$ cat src/rtl/uart_tx_cfg.sv
// Configurable UART transmitter: 5..9 data bits, none/even/odd/mark parity,
// one or two stop bits, bit timing from an external oversample strobe.
module uart_tx_cfg #(
    parameter int unsigned DATA_BITS  = 8,
    parameter int unsigned OVERSAMPLE = 16
) (
    input  logic                 clk,
    input  logic                 rstN,
    input  logic                 s_tick,
    input  logic                 tx_valid,
    output logic                 tx_ready,
    input  logic [DATA_BITS-1:0] tx_in,
    input  logic [1:0]           parity_mode,
    input  logic                 stop2,
    output logic                 busy,
    output logic                 done,
    output logic                 err,
    output logic                 tx_out
);

    localparam int unsigned TICK_W = $clog2(OVERSAMPLE) + 1;
    localparam int unsigned BIT_W  = $clog2(DATA_BITS + 1);
    localparam logic [TICK_W-1:0] TICK_LAST = TICK_W'(OVERSAMPLE - 1);
    localparam logic [BIT_W-1:0]  BIT_LAST  = BIT_W'(DATA_BITS - 1);

    typedef enum logic [2:0] {
        StIdle,
        StStart,
        StData,
        StParity,
        StStop
    } state_t;

    state_t                state;
    logic [TICK_W-1:0]     tick_cnt;
    logic [BIT_W-1:0]      bit_cnt;
    logic [DATA_BITS-1:0]  shreg;
    logic                  par_en;
    logic                  par_bit;
    logic                  stop2_q;
    logic                  bit_end;

    // A bit period closes on the OVERSAMPLE-th tick seen since the bit began.
    assign bit_end  = s_tick && (tick_cnt == TICK_LAST);
    assign tx_ready = (state == StIdle);

    // Frame sequencer; every output except tx_ready is a flop.
    always_ff @(posedge clk or posedge rstN) begin
        if (rstN) begin
            state    <= StIdle;
            tick_cnt <= '0;
            bit_cnt  <= '0;
            shreg    <= '0;
            par_en   <= 1'b0;
            par_bit  <= 1'b0;
            stop2_q  <= 1'b0;
            tx_out   <= 1'b1;
            busy     <= 1'b0;
            done     <= 1'b0;
            err      <= 1'b0;
        end else begin
            done <= 1'b0;
            // Overrun: a request while a frame is in flight is dropped and flagged.
            err  <= tx_valid && (state != StIdle);
            // The tick on the accepting edge is not counted (counter only runs off IDLE).
            if ((state != StIdle) && s_tick) begin
                tick_cnt <= bit_end ? '0 : tick_cnt + 1'b1;
            end
            unique case (state)
                StIdle: begin
                    tx_out <= 1'b1;
                    if (tx_valid) begin
                        shreg    <= tx_in;
                        par_en   <= (parity_mode != 2'b00);
                        par_bit  <= (parity_mode == 2'b01) ? ^tx_in :
                                    (parity_mode == 2'b10) ? ~^tx_in : 1'b1;
                        stop2_q  <= stop2;
                        tick_cnt <= '0;
                        bit_cnt  <= '0;
                        tx_out   <= 1'b0;
                        busy     <= 1'b1;
                        state    <= StStart;
                    end
                end
                StStart: begin
                    if (bit_end) begin
                        tx_out <= shreg[0];
                        shreg  <= shreg >> 1;
                        state  <= StData;
                    end
                end
                StData: begin
                    if (bit_end) begin
                        if (bit_cnt == BIT_LAST) begin
                            bit_cnt <= '0;
                            if (par_en) begin
                                tx_out <= par_bit;
                                state  <= StParity;
                            end else begin
                                tx_out <= 1'b1;
                                state  <= StStop;
                            end
                        end else begin
                            bit_cnt <= bit_cnt + 1'b1;
                            tx_out  <= shreg[0];
                            shreg   <= shreg >> 1;
                        end
                    end
                end
                StParity: begin
                    if (bit_end) begin
                        tx_out <= 1'b1;
                        state  <= StStop;
                    end
                end
                StStop: begin
                    if (bit_end) begin
                        // bit_cnt enters STOP at zero and marks the first of two stop bits.
                        if (stop2_q && (bit_cnt == '0)) begin
                            bit_cnt <= BIT_W'(1);
                        end else begin
                            bit_cnt <= '0;
                            busy    <= 1'b0;
                            done    <= 1'b1;
                            state   <= StIdle;
                        end
                    end
                end
                default: begin
                    state  <= StIdle;
                    tx_out <= 1'b1;
                    busy   <= 1'b0;
                end
            endcase
        end
    end

endmodule

$ cat config.mk
export PLATFORM = asap7
export DESIGN_NAME = uart_tx_cfg
export DESIGN_NICKNAME = d
export VERILOG_FILES = /design/src/rtl/uart_tx_cfg.sv
export SDC_FILE = /design/constraint.sdc
export NUM_CORES = 1
export LEC_CHECK = 0
export ABC_AREA = 1
export BUFFER_PORTS_ARGS = -buffer_cell BUFx4_ASAP7_75t_R
export CORE_MARGIN = 1
export CORE_UTILIZATION = 54
export CORNER = TC
export DETAILED_ROUTE_END_ITERATION = 10
export GPL_TIMING_DRIVEN = 1
export HOLD_SLACK_MARGIN = 8.0
export PLACE_DENSITY = 0.8
export SLEW_MARGIN = 0
export SYNTH_ARGS = -nofsm -noshare
export SYNTH_HDL_FRONTEND = slang
export SYNTH_SLANG_ARGS = --single-unit
$ cat constraint.sdc
# times in ps, capacitances in fF
create_clock -name clk -period 335 [get_ports clk]
set_input_delay 50.25 -clock clk [delete_from_list [all_inputs] [get_ports clk]]
set_output_delay 50.25 -clock clk [all_outputs]
set_load 1 [all_outputs]
==> flow_metrics.py, run 1 <==
metrics = {
    "clock_network": {
        "cts.sinks": 27,
        "hold_buffers": 0,
        "clk_latency_ps": 52,
        "cts_resized": 0,
        "cts_buffer_depth": 2,
        "cts-buffers-inserted": 3,
        "cts_tree": "built",
        "htree_levels": 1,
        "post-cts-setup-buffer-count": 0,
        "root_buffer": "BUFx2",
        "clk_pin_slew_ps": 48,
    },
    "critical_path": {
        "cp-start-kind": "flip-flop",
        "path_buf_inv": 2,
        "worstReg2RegEnd": "shreg[0]",
        "worstPathMaxFanout": 7,
        "required_ps": 285,
        "crit_type": "reg -> out",
        "crit_path_end_kind": "primary output",
        "crit_path_top_delay_cell": "DFFASRHQNx1",
        "r2r_cells": 6,
        "critPathTopFamily": "flip-flops",
        "cp-startpoint": "state[0]",
        "path_cells": "AND2x4, NAND2x2, INVx2, BUFx4",
        "max_stage_delay_ps": 94,
        "worstPathArrival_ps": 263,
        "worst_r2r_startpoint": "state[0]",
        "rrSetupSlack_ps": 40,
    },
    "routing": {
        "ant_nets": 0,
        "first_pass_iters": 2,
        "drc": 0,
        "detail_route.wl_per_cell_um": 1.40,
        "drt_wl_total_um": 411,
        "num_vias": 1707,
        "dr.first_iter.drc_count": 13,
        "routed_via_density": 5.83,
    },
    "pwr": {
        "p_seq_share_pct": 27.0,
        "ir_drop_v": 0.00448,
        "p_comb_share_pct": 66.4,
        "power_switching_mw": 0.318,
        "clock_power_share_pct": 6.5,
        "switching_share_pct": 50.9,
        "power.total_mw": 0.625,
        "internal-power_mw": 0.307,
        "p_per_area_nw_per_um2": 19600,
        "p_leak_nw": 20.5,
    },
    "status": {
        "outcome": "completed",
    },
    "placed_design": {
        "gp_congestion": 0.502,
        "place_hpwl_um": 345,
        "io_buffers": 19,
    },
    "sta": {
        "report.final.slew_viol_count": 0,
        "fin_crit_sh_pct": 93.6,
        "hold_viol_final": 0,
        "setup-violations-final": 0,
        "finClkSkew_ps": 5.14,
        "timing.fmax_mhz": 3190,
        "setup_tns_ps": 0,
        "grt_setup_unrepaired": "no",
        "timing.hold.ws_ps": 18.1,
        "min_period_ps": 313,
        "max-slew-margin-rel_pct": 58.5,
        "max_slew.worst_pin.slew_ps": 133,
    },
    "hold_path": {
        "hold_start": "parity_mode[1]",
        "worst_hold_path.endpoint": "par_bit",
        "hold_class": "in -> reg",
        "whs_path_depth": 3,
    },
    "floorplanning": {
        "rows": 25,
        "start_util_pct": 57.4,
        "die_w_um": 9.10,
        "io_pins": 20,
        "dieArea_um2": 82.8,
        "die_y_um": 9.10,
        "core-area_um2": 47.4,
    },
    "run": {
        "max_cap_violations": 0,
    },
    "global_routing": {
        "grt_pass1_vias": 1742,
        "groute.usage.overall_pct": 6.97,
        "grt_max_degree": 17,
        "grt.overflow.total": 0,
        "grt_pass1_wl_um": 731,
    },
    "logic_synthesis": {
        "syn-cell-area_um2": 27.2,
        "yosysWarningCount": 1,
        "synth.avg_cell_area_um2": 0.140,
        "synth_top_cell_area_share_pct": 37.6,
        "synth_area_leader_cell": "DFFASRHQNx1",
        "synthTopCellsByArea": "DFFASRHQNx1 (38%), OAI21x1 (9.4%), NAND2x1 (9.3%), NAND3x1 (5.9%), AO21x1 (5.1%)",
        "seq_area_frac_synth_pct": 37.6,
        "ys_types": 26,
        "ys_ff_latch": 27,
        "syn_inst": 195,
    },
    "layout": {
        "fin_nets": 259,
        "areaGrowthSynthToFinish_pct": 17.0,
        "antenna_cells": 0,
        "drive_gt1_share_pct": 25.5,
    },
}
## logic make-up (layout without fill, tap and decap cells)
group                  after synthesis  count (layout)  synth area share (%)
AO/OA/AOI/OAI                       52              52                  20.2
AND/OR/NAND/NOR                     77              77                  31.1
XOR/XNOR                             8               8                  4.71
other                                1              27                 0.161
buffers and inverters               30              52                  6.21
flip-flops                          27              27                  37.6
## through the flow
step	instance area, um2	setup WS (ps)	util [%]	cells
2_1_floorplan	28.4	64.6	-	221
3_3_place_gp	31.6	52.8	66.6	289
3_5_place_dp	31.6	48.1	66.6	289
4_1_cts	31.9	19.9	67.2	293
5_1_grt	31.9	9.90	67.2	293
6_report	31.9	21.5	67.2	293
## power by group through the flow
stage               Combinational (mW)  Sequential, mW  Clock (mW)
detailed placement               0.417           0.172           0
CTS                              0.417           0.169      0.0415
global route                     0.438           0.172      0.0441
global placement                 0.413           0.172           0
floorplan                        0.383           0.168           0
finish                           0.415           0.169      0.0408
## synthesized netlist by cell type, drive strengths merged
| cell | n |
|---|---|
| NOR3 | 2 |
| OR2 | 1 |
| NOR2 | 13 |
| DFFASRHQN | 27 |
| BUF | 3 |
| AND2 | 6 |
| NAND3 | 10 |
| NAND2 | 35 |
| XOR2 | 6 |
| INV | 27 |
| AO21 | 16 |
| AND3 | 9 |
| OAI21 | 22 |
| OR3 | 1 |
| TIEHI | 1 |
| AOI21 | 8 |
| XNOR2 | 2 |
| OA21 | 6 |
## worst register-to-register path: stages (launching register included)
cell and delay, ps:
DFFASRHQNx1 94, INVx2 28, AND3x2 42, OAI21x1 35, BUFx6f 39, AO21x1 28
NAND2x2 14
## layer usage
metal	up-vias	routed length [um]	GRT usage (%)
M7	-	0	0
M6	0	0	0
M5	0	15	2.58
M4	15	24	1.54
M3	69	210	14.2
M2	928	161	15.5
M1	695	-	-
## sequential cells by signal, summed over array words and instances (netlist names)
register,flops
bit_cnt,4
busy,1
done,1
err,1
par_bit,1
par_en,1
shreg,8
state,3
stop2_q,1
tick_cnt,5
tx_out,1
## layout by cell type (no fill, tap or decap)
cell          n
INVx3         1
NOR3x2        1
XNOR2x2       2
NOR2x2        3
NOR2x1       10
OA21x2        6
NAND3x1      10
AND3x1        7
OR3x1         1
INVx2         3
AND2x4        1
AND3x2        1
INVx4         1
NOR3x1        1
NAND2x1      29
AND3x4        1
BUFx4        19
TIEHIx1      27
BUFx3         1
AOI21x1       8
OR2x2         1
XOR2x2        6
NAND2x2       6
AND2x2        5
INVx1        23
BUFx2         3
BUFx6f        1
DFFASRHQNx1  27
AO21x1       16
OAI21x1      22
## worst max path at each step
| stage | cells after the start | slack, ps | end |
|---|---|---|---|
| 6_report | 4 | 22 | tx_ready |
| 5_1_grt | 4 | 10 | tx_ready |
| 4_1_cts | 4 | 20 | tx_ready |
| 3_5_place_dp | 7 | 48 | shreg[7] |
| 3_3_place_gp | 6 | 53 | shreg[0] |
| 2_1_floorplan | 8 | 65 | shreg[0] |
## area by class of cell
type	count	area (um2)
fillers	282	15.5
multi-input cells	137	15.3
flip-flops and latches	27	10.2
repair buffers	21	2.17
well taps	50	1.46
inverters	27	1.25
tie cells	27	1.18
clock buffers	3	0.219
clock inverters	1	0.0875
Power figures use the tool's default switching activity.
==> run 2: changes to the inputs <==
--- a/config.mk
+++ b/config.mk
@@ -14,6 +14,7 @@
 export GPL_TIMING_DRIVEN = 1
 export HOLD_SLACK_MARGIN = 8.0
 export PLACE_DENSITY = 0.8
+export SETUP_SLACK_MARGIN = 20.0
 export SLEW_MARGIN = 0
 export SYNTH_ARGS = -nofsm -noshare
 export SYNTH_HDL_FRONTEND = slang
==> constraint.sdc (replaced) <==
# times in ps, capacitances in fF
create_clock -name clk -period 340 [get_ports clk]
set_input_delay 17 -clock clk [delete_from_list [all_inputs] [get_ports clk]]
set_output_delay 17 -clock clk [all_outputs]
set_load 1 [all_outputs]
==> run 2 against run 1 <==
- cell count increased by 6.8%
- worst setup slack gained 12 ps
- via count up 7.9%
- clock-buffer cell count grew 1
- sequential cell count is the same
==> flow_metrics.py, run 2 (synthesis gave the netlist of run 1 again) <==
metrics = {
    "floorplanning": {
        "io_pins": 20,
        "rows": 25,
        "core-area_um2": 47.4,
        "start_util_pct": 57.4,
        "die_w_um": 9.10,
        "dieArea_um2": 82.8,
        "die_y_um": 9.10,
    },
    "sta": {
        "hold_viol_final": 0,
        "setup-violations-final": 0,
        "fin_crit_sh_pct": 90.0,
        "timing.hold.ws_ps": 12.1,
        "finClkSkew_ps": 5.15,
        "report.final.slew_viol_count": 0,
        "setup_tns_ps": 0,
        "min_period_ps": 306,
        "grt_setup_unrepaired": "no",
        "max_slew.worst_pin.slew_ps": 164,
        "timing.fmax_mhz": 3270,
        "max-slew-margin-rel_pct": 48.7,
    },
    "layout": {
        "antenna_cells": 0,
        "reg_top3": "shreg x8, tick_cnt x5, bit_cnt x4",
        "drive_gt1_share_pct": 31.2,
        "stdcell_area_um2": 33.4,
        "nFillCells": 259,
        "top_register": "shreg",
        "largest_register_ffs": 8,
        "layout_common_cells": "NAND2x1 (29), DFFASRHQNx1 (27), TIEHIx1 (27), INVx1 (23)",
        "regArea_um2": 10.2,
        "multi_input_area_um2": 15.3,
        "fin_nets": 279,
        "areaGrowthSynthToFinish_pct": 22.7,
        "final_common_cell": "NAND2x1",
    },
    "clock_network": {
        "root_buffer": "BUFx2",
        "clk_pin_slew_ps": 47,
        "cts-buffers-inserted": 3,
        "clk_latency_ps": 52,
        "htree_levels": 1,
        "cts.sinks": 27,
        "cts_tree": "built",
        "cts_buffer_depth": 2,
    },
    "hold_path": {
        "hold_class": "in -> reg",
    },
    "routing": {
        "route.m4.wl_um": 36,
        "drt_wl_total_um": 434,
        "dr.first_iter.drc_count": 40,
        "ant_nets": 0,
        "first_pass_iters": 2,
        "routed_via_density": 5.88,
        "detail_route.wl_per_cell_um": 1.39,
        "num_vias": 1842,
        "dr_wl_m3_um": 216,
        "drc": 0,
        "wirelength_m2_um": 163,
    },
    "pwr": {
        "power_switching_mw": 0.316,
        "p_per_area_nw_per_um2": 19000,
        "clock_power_share_pct": 7.9,
        "p_leak_nw": 22.1,
        "ir_drop_v": 0.00452,
        "p_seq_share_pct": 26.1,
        "internal-power_mw": 0.318,
        "p_comb_share_pct": 66.1,
        "switching_share_pct": 49.9,
    },
    "placed_design": {
        "place_hpwl_um": 328,
        "io_buffers": 19,
        "gp_congestion": 0.504,
        "placed_area_um2": 31.4,
    },
    "critical_path": {
        "cp-start-kind": "flip-flop",
        "worstPathArrival_ps": 344,
        "crit_type": "reg -> reg",
        "worstPathMaxFanout": 7,
        "required_ps": 378,
        "crit_path_end_kind": "flip-flop",
    },
    "global_routing": {
        "grt_pass1_wl_um": 737,
        "groute.usage.overall_pct": 7.19,
        "grt.overflow.total": 0,
        "grt_pass1_vias": 1742,
        "grt_max_degree": 18,
    },
    "run": {
        "max_cap_violations": 0,
    },
    "status": {
        "outcome": "completed",
    },
}
## run 2: power by group through the flow
stage	registers [mW]	clock network [mW]	logic [mW]
after detailed placement	0.169	0	0.404
after global routing	0.167	0.0529	0.439
after CTS	0.166	0.0507	0.413
final	0.165	0.0500	0.419
after global placement	0.169	0	0.400
after floorplan	0.166	0	0.378
## run 2: critical path: stages (launching register included)
cell and delay [ps]:
DFFASRHQNx1 90, AND2x4 34, NAND2x2 25, INVx2 22, NAND2x2 25, INVx2 17, OAI21x1 15, AOI21x1 12
BUFx2 20, AOI21x1 11, BUFx2 18
## run 2: final timing paths
| check | end | slack (ps) | cells after the start | start |
|---|---|---|---|---|
| min in group asynchronous | shreg[4] | 12 | 3 | rstN |
| min reg2reg | tick_cnt[4] | 59 | 1 | tick_cnt[4] |
| max reg2reg | par_bit | 34 | 10 | state[1] |
| max in group asynchronous | tick_cnt[0] | 243 | 4 | rstN |
| max | par_bit | 34 | 10 | state[1] |
| min | shreg[7] | 12 | 4 | tx_in[7] |
## run 2: area by class of cell
cell class / instances / share of cell area [%]
Multi-Input combinational cell: 137 / 45.7
Inverter: 27 / 3.76
Tap cell: 50 / 4.37
Timing Repair Buffer: 41 / 10.7
Sequential cell: 27 / 30.7
Tie cell: 27 / 3.54
Clock buffer: 4 / 1.27
## run 2: per-stage QoR
step / instances / util (%) / worst slack, ps / power [mW]
after global placement: 288 / 66.3 / 50.9 / 0.569
final: 313 / 70.5 / 33.9 / 0.634
after floorplan: 221 / - / 69.6 / 0.543
after global routing: 313 / 70.5 / 24.1 / 0.660
after detailed placement: 288 / 66.3 / 44.9 / 0.573
after CTS: 311 / 70.1 / 29.5 / 0.630
## run 2: what timing repair did
| action | 4_1_cts | 5_1_grt |
|---|---|---|
| setup buffers | 0 | 2 |
| hold buffers | 19 | 0 |
| endpoints found under the setup margin | 0 | 1 |
| hold endpoints to repair | 28 | 0 |
| gates resized for setup | 0 | 0 |
## run 2: routing by layer
layer / part of all wire [%] / global-route usage (%)
M7: 0 / 0
M6: 0 / 0
M5: 3.9 / 2.52
M4: 8.3 / 1.90
M3: 50 / 14.6
M2: 38 / 16.0
==> run 3: changes to the inputs <==
--- a/config.mk
+++ b/config.mk
@@ -5,7 +5,6 @@
 export SDC_FILE = /design/constraint.sdc
 export NUM_CORES = 1
 export LEC_CHECK = 0
-export ABC_AREA = 1
 export BUFFER_PORTS_ARGS = -buffer_cell BUFx4_ASAP7_75t_R
 export CORE_MARGIN = 1
 export CORE_UTILIZATION = 54
@@ -13,7 +12,7 @@
 export DETAILED_ROUTE_END_ITERATION = 10
 export GPL_TIMING_DRIVEN = 1
 export HOLD_SLACK_MARGIN = 8.0
-export PLACE_DENSITY = 0.8
+export PLACE_DENSITY = 0.81
 export SETUP_SLACK_MARGIN = 20.0
 export SLEW_MARGIN = 0
 export SYNTH_ARGS = -nofsm -noshare
==> run 3 against run 2 <==
- die area is 3.3% lower
- worst setup slack better by 7.7 ps
- routed wire length is 7.1% higher
- first-iteration DRC count is 63% higher
- non-clock buffer count is 2 lower
- combinational power is 23% lower
- total power is 17% lower
- clock power is 21% lower
- core utilization is 2.5 points lower
- register-to-register slack better by 8 ps
- clock skew is 0.13 ps lower
- critical endpoint is now shreg[4]
==> flow_metrics.py, run 3 <==
metrics = {
    "layout": {
        "final_util_pct": 67.9,
        "layout_common_cells": "DFFASRHQNx1 (27), TIEHIx1 (27), INVx1 (21), BUFx2 (19), BUFx4 (19)",
        "antenna_cells": 0,
        "reg_top3": "shreg x8, tick_cnt x5, bit_cnt x4",
        "fin_nets": 266,
        "top_register": "shreg",
        "drive_gt1_share_pct": 35.6,
        "areaGrowthSynthToFinish_pct": 21.6,
        "largest_register_ffs": 8,
    },
    "sta": {
        "hold_viol_final": 0,
        "max-slew-margin-rel_pct": 72.6,
        "finClkSkew_ps": 5.02,
        "max_slew.worst_pin.slew_ps": 87.6,
        "fin_crit_sh_pct": 87.8,
        "timing.fmax_mhz": 3350,
        "report.final.slew_viol_count": 0,
        "setup-violations-final": 0,
        "setup_tns_ps": 0,
        "grt_setup_unrepaired": "no",
        "min_period_ps": 298,
    },
    "global_routing": {
        "groute.usage.overall_pct": 7.84,
        "grt_pass1_vias": 1854,
        "grt_pass1_wl_um": 816,
        "grt_max_degree": 19,
        "grt.overflow.total": 0,
    },
    "clock_network": {
        "htree_levels": 1,
        "cts.sinks": 27,
        "post-cts-setup-buffer-count": 0,
        "clk_pin_slew_ps": 44,
        "root_buffer": "BUFx2",
        "clk_latency_ps": 51,
        "cts-buffers-inserted": 3,
        "cts_tree": "built",
        "cts_buffer_depth": 2,
    },
    "critical_path": {
        "worstPathArrival_ps": 331,
        "rrSetupSlack_ps": 42,
        "crit_path_top_delay_cell": "DFFASRHQNx1",
        "r2r_cells": 5,
        "path_cells": "OR3x1, OR4x2, OR4x2, AND2x2, AOI22x1",
        "crit_path_end_kind": "flip-flop",
        "max_stage_delay_ps": 83,
        "required_ps": 372,
        "cp-start-kind": "flip-flop",
        "worstReg2RegEnd": "shreg[4]",
        "worst_r2r_startpoint": "tick_cnt[2]",
        "cp_common_cell": "OR4x2",
        "worstPathMaxFanout": 7,
        "crit_type": "reg -> reg",
        "critPathTopFamily": "simple AND/OR/NAND/NOR gates",
        "path_buf_inv": 0,
    },
    "floorplanning": {
        "die_w_um": 8.95,
        "start_util_pct": 55.9,
        "rows": 25,
        "dieArea_um2": 80.1,
        "io_pins": 20,
        "die_y_um": 8.95,
        "core-area_um2": 46.7,
    },
    "pwr": {
        "p_per_area_nw_per_um2": 16600,
        "ir_drop_v": 0.00356,
        "p_leak_nw": 21.4,
    },
    "logic_synthesis": {
        "ys_types": 37,
        "synthTopCellsByCount": "DFFASRHQNx1 (27), INVx1 (21), AO21x1 (18)",
        "synthMostInstantiatedCell": "DFFASRHQNx1",
        "synth.avg_cell_area_um2": 0.138,
        "synthTopCellsByArea": "DFFASRHQNx1 (39%), AO21x1 (6.0%), AND2x2 (4.7%), AOI22x1 (4.5%), XNOR2x2 (4.3%)",
        "postSynth.asyncResetShare_pct": 100,
        "syn_inst": 189,
        "seq_area_frac_synth_pct": 39.3,
        "ys_ff_latch": 27,
        "synth_top_cell_area_share_pct": 39.3,
        "syn-cell-area_um2": 26.1,
        "synth_top_flop_cell": "DFFASRHQNx1",
        "synth_area_leader_cell": "DFFASRHQNx1",
        "yosysWarningCount": 1,
    },
    "run": {
        "max_cap_violations": 0,
    },
    "routing": {
        "detail_route.wl_per_cell_um": 1.55,
        "dr.first_iter.drc_count": 65,
        "routed_via_density": 6.42,
        "dr_wl_m3_um": 238,
        "drc": 0,
        "wirelength_m2_um": 170,
        "num_vias": 1925,
        "drt_wl_total_um": 465,
        "ant_nets": 0,
        "first_pass_iters": 3,
        "route.m4.wl_um": 44,
    },
    "hold_path": {
        "whs_path_depth": 3,
        "worst_hold_path.endpoint": "err",
        "hold_class": "in -> reg",
        "hold_start": "tx_valid",
    },
    "placed_design": {
        "gp_congestion": 0.520,
        "io_buffers": 19,
        "place_hpwl_um": 351,
    },
    "status": {
        "outcome": "completed",
    },
}
-- run 3: changes by cell type in the layout (fill, tap and decap cells not counted), sizes merged, moves of 7 or more --
cell	previous run	this run
NAND2	35	11
OAI21	22	4
AND2	6	14
OR3	1	8
NAND3	10	0
AOI22	0	8
-- run 3: per-layer routing --
layer | up-vias | track usage (%) | share of wire [%]
M1 | 750 | - | -
M2 | 1048 | 18.5 | 37
M3 | 111 | 16.1 | 51
M4 | 16 | 1.68 | 9.5
M5 | 0 | 1.81 | 2.4
M6 | 0 | 0 | 0
M7 | - | 0 | 0
-- run 3: cell families after synthesis --
kind of cell,synth area share (%)
AO/OA/AOI/OAI,22.6
AND/OR/NAND/NOR,25.4
XOR/XNOR,5.54
buffers and inverters,6.99
other,0.168
flip-flops,39.3
-- run 3: where the power goes --
group / switching [mW] / leakage [nW] / internal [mW] / total [mW]
Sequential: 0.0272 / 4.60 / 0.135 / 0.162
Combinational: 0.166 / 16.5 / 0.156 / 0.323
Clock: 0.0276 / 0.273 / 0.0121 / 0.0396
Total: 0.221 / 21.4 / 0.303 / 0.525
-- run 3: area by class of cell --
cell class	count	area, um2
flip-flops and latches	27	10.2
multi-input cells	130	14.0
inverters	23	1.09
repair buffers	39	3.47
tie cells	27	1.18
clock buffers	4	0.292
well taps	50	1.46
fillers	246	15.0
-- run 3: worst max path at each step --
stage | start | cells after the start | end
2_1_floorplan | state[2] | 7 | tick_cnt[3]
3_3_place_gp | tick_cnt[2] | 5 | shreg[0]
3_5_place_dp | tick_cnt[2] | 5 | shreg[5]
4_1_cts | tick_cnt[2] | 5 | shreg[4]
5_1_grt | tick_cnt[2] | 5 | shreg[5]
6_report | tick_cnt[2] | 5 | shreg[4]
-- run 3: timing repair --
action / 4_1_cts / 5_1_grt
hold buffers: 15 / 0
endpoints found under the hold margin: 22 / 0
resized for setup: 0 / 0
-- run 3: metrics by stage --
stage / instance area [um2] / hold slack [ps] / setup slack, ps / total power, mW / std cells
after CTS: 31.7 / 10.4 / 41.0 / 0.524 / 300
after floorplan: 27.2 / 34.5 / 53.4 / 0.446 / 215
final: 31.7 / 12.7 / 41.6 / 0.525 / 300
after global placement: 30.3 / 45.9 / 52.6 / 0.480 / 281
after global routing: 31.7 / 9.71 / 33.5 / 0.544 / 300
after detailed placement: 30.3 / 46.8 / 48.4 / 0.483 / 281
-- run 3: worst register-to-register path, delay by kind of cell (launching register included) --
family | cells | stage delay, ps
compound gates | 1 | 13
flops | 1 | 83
simple gates | 4 | 183
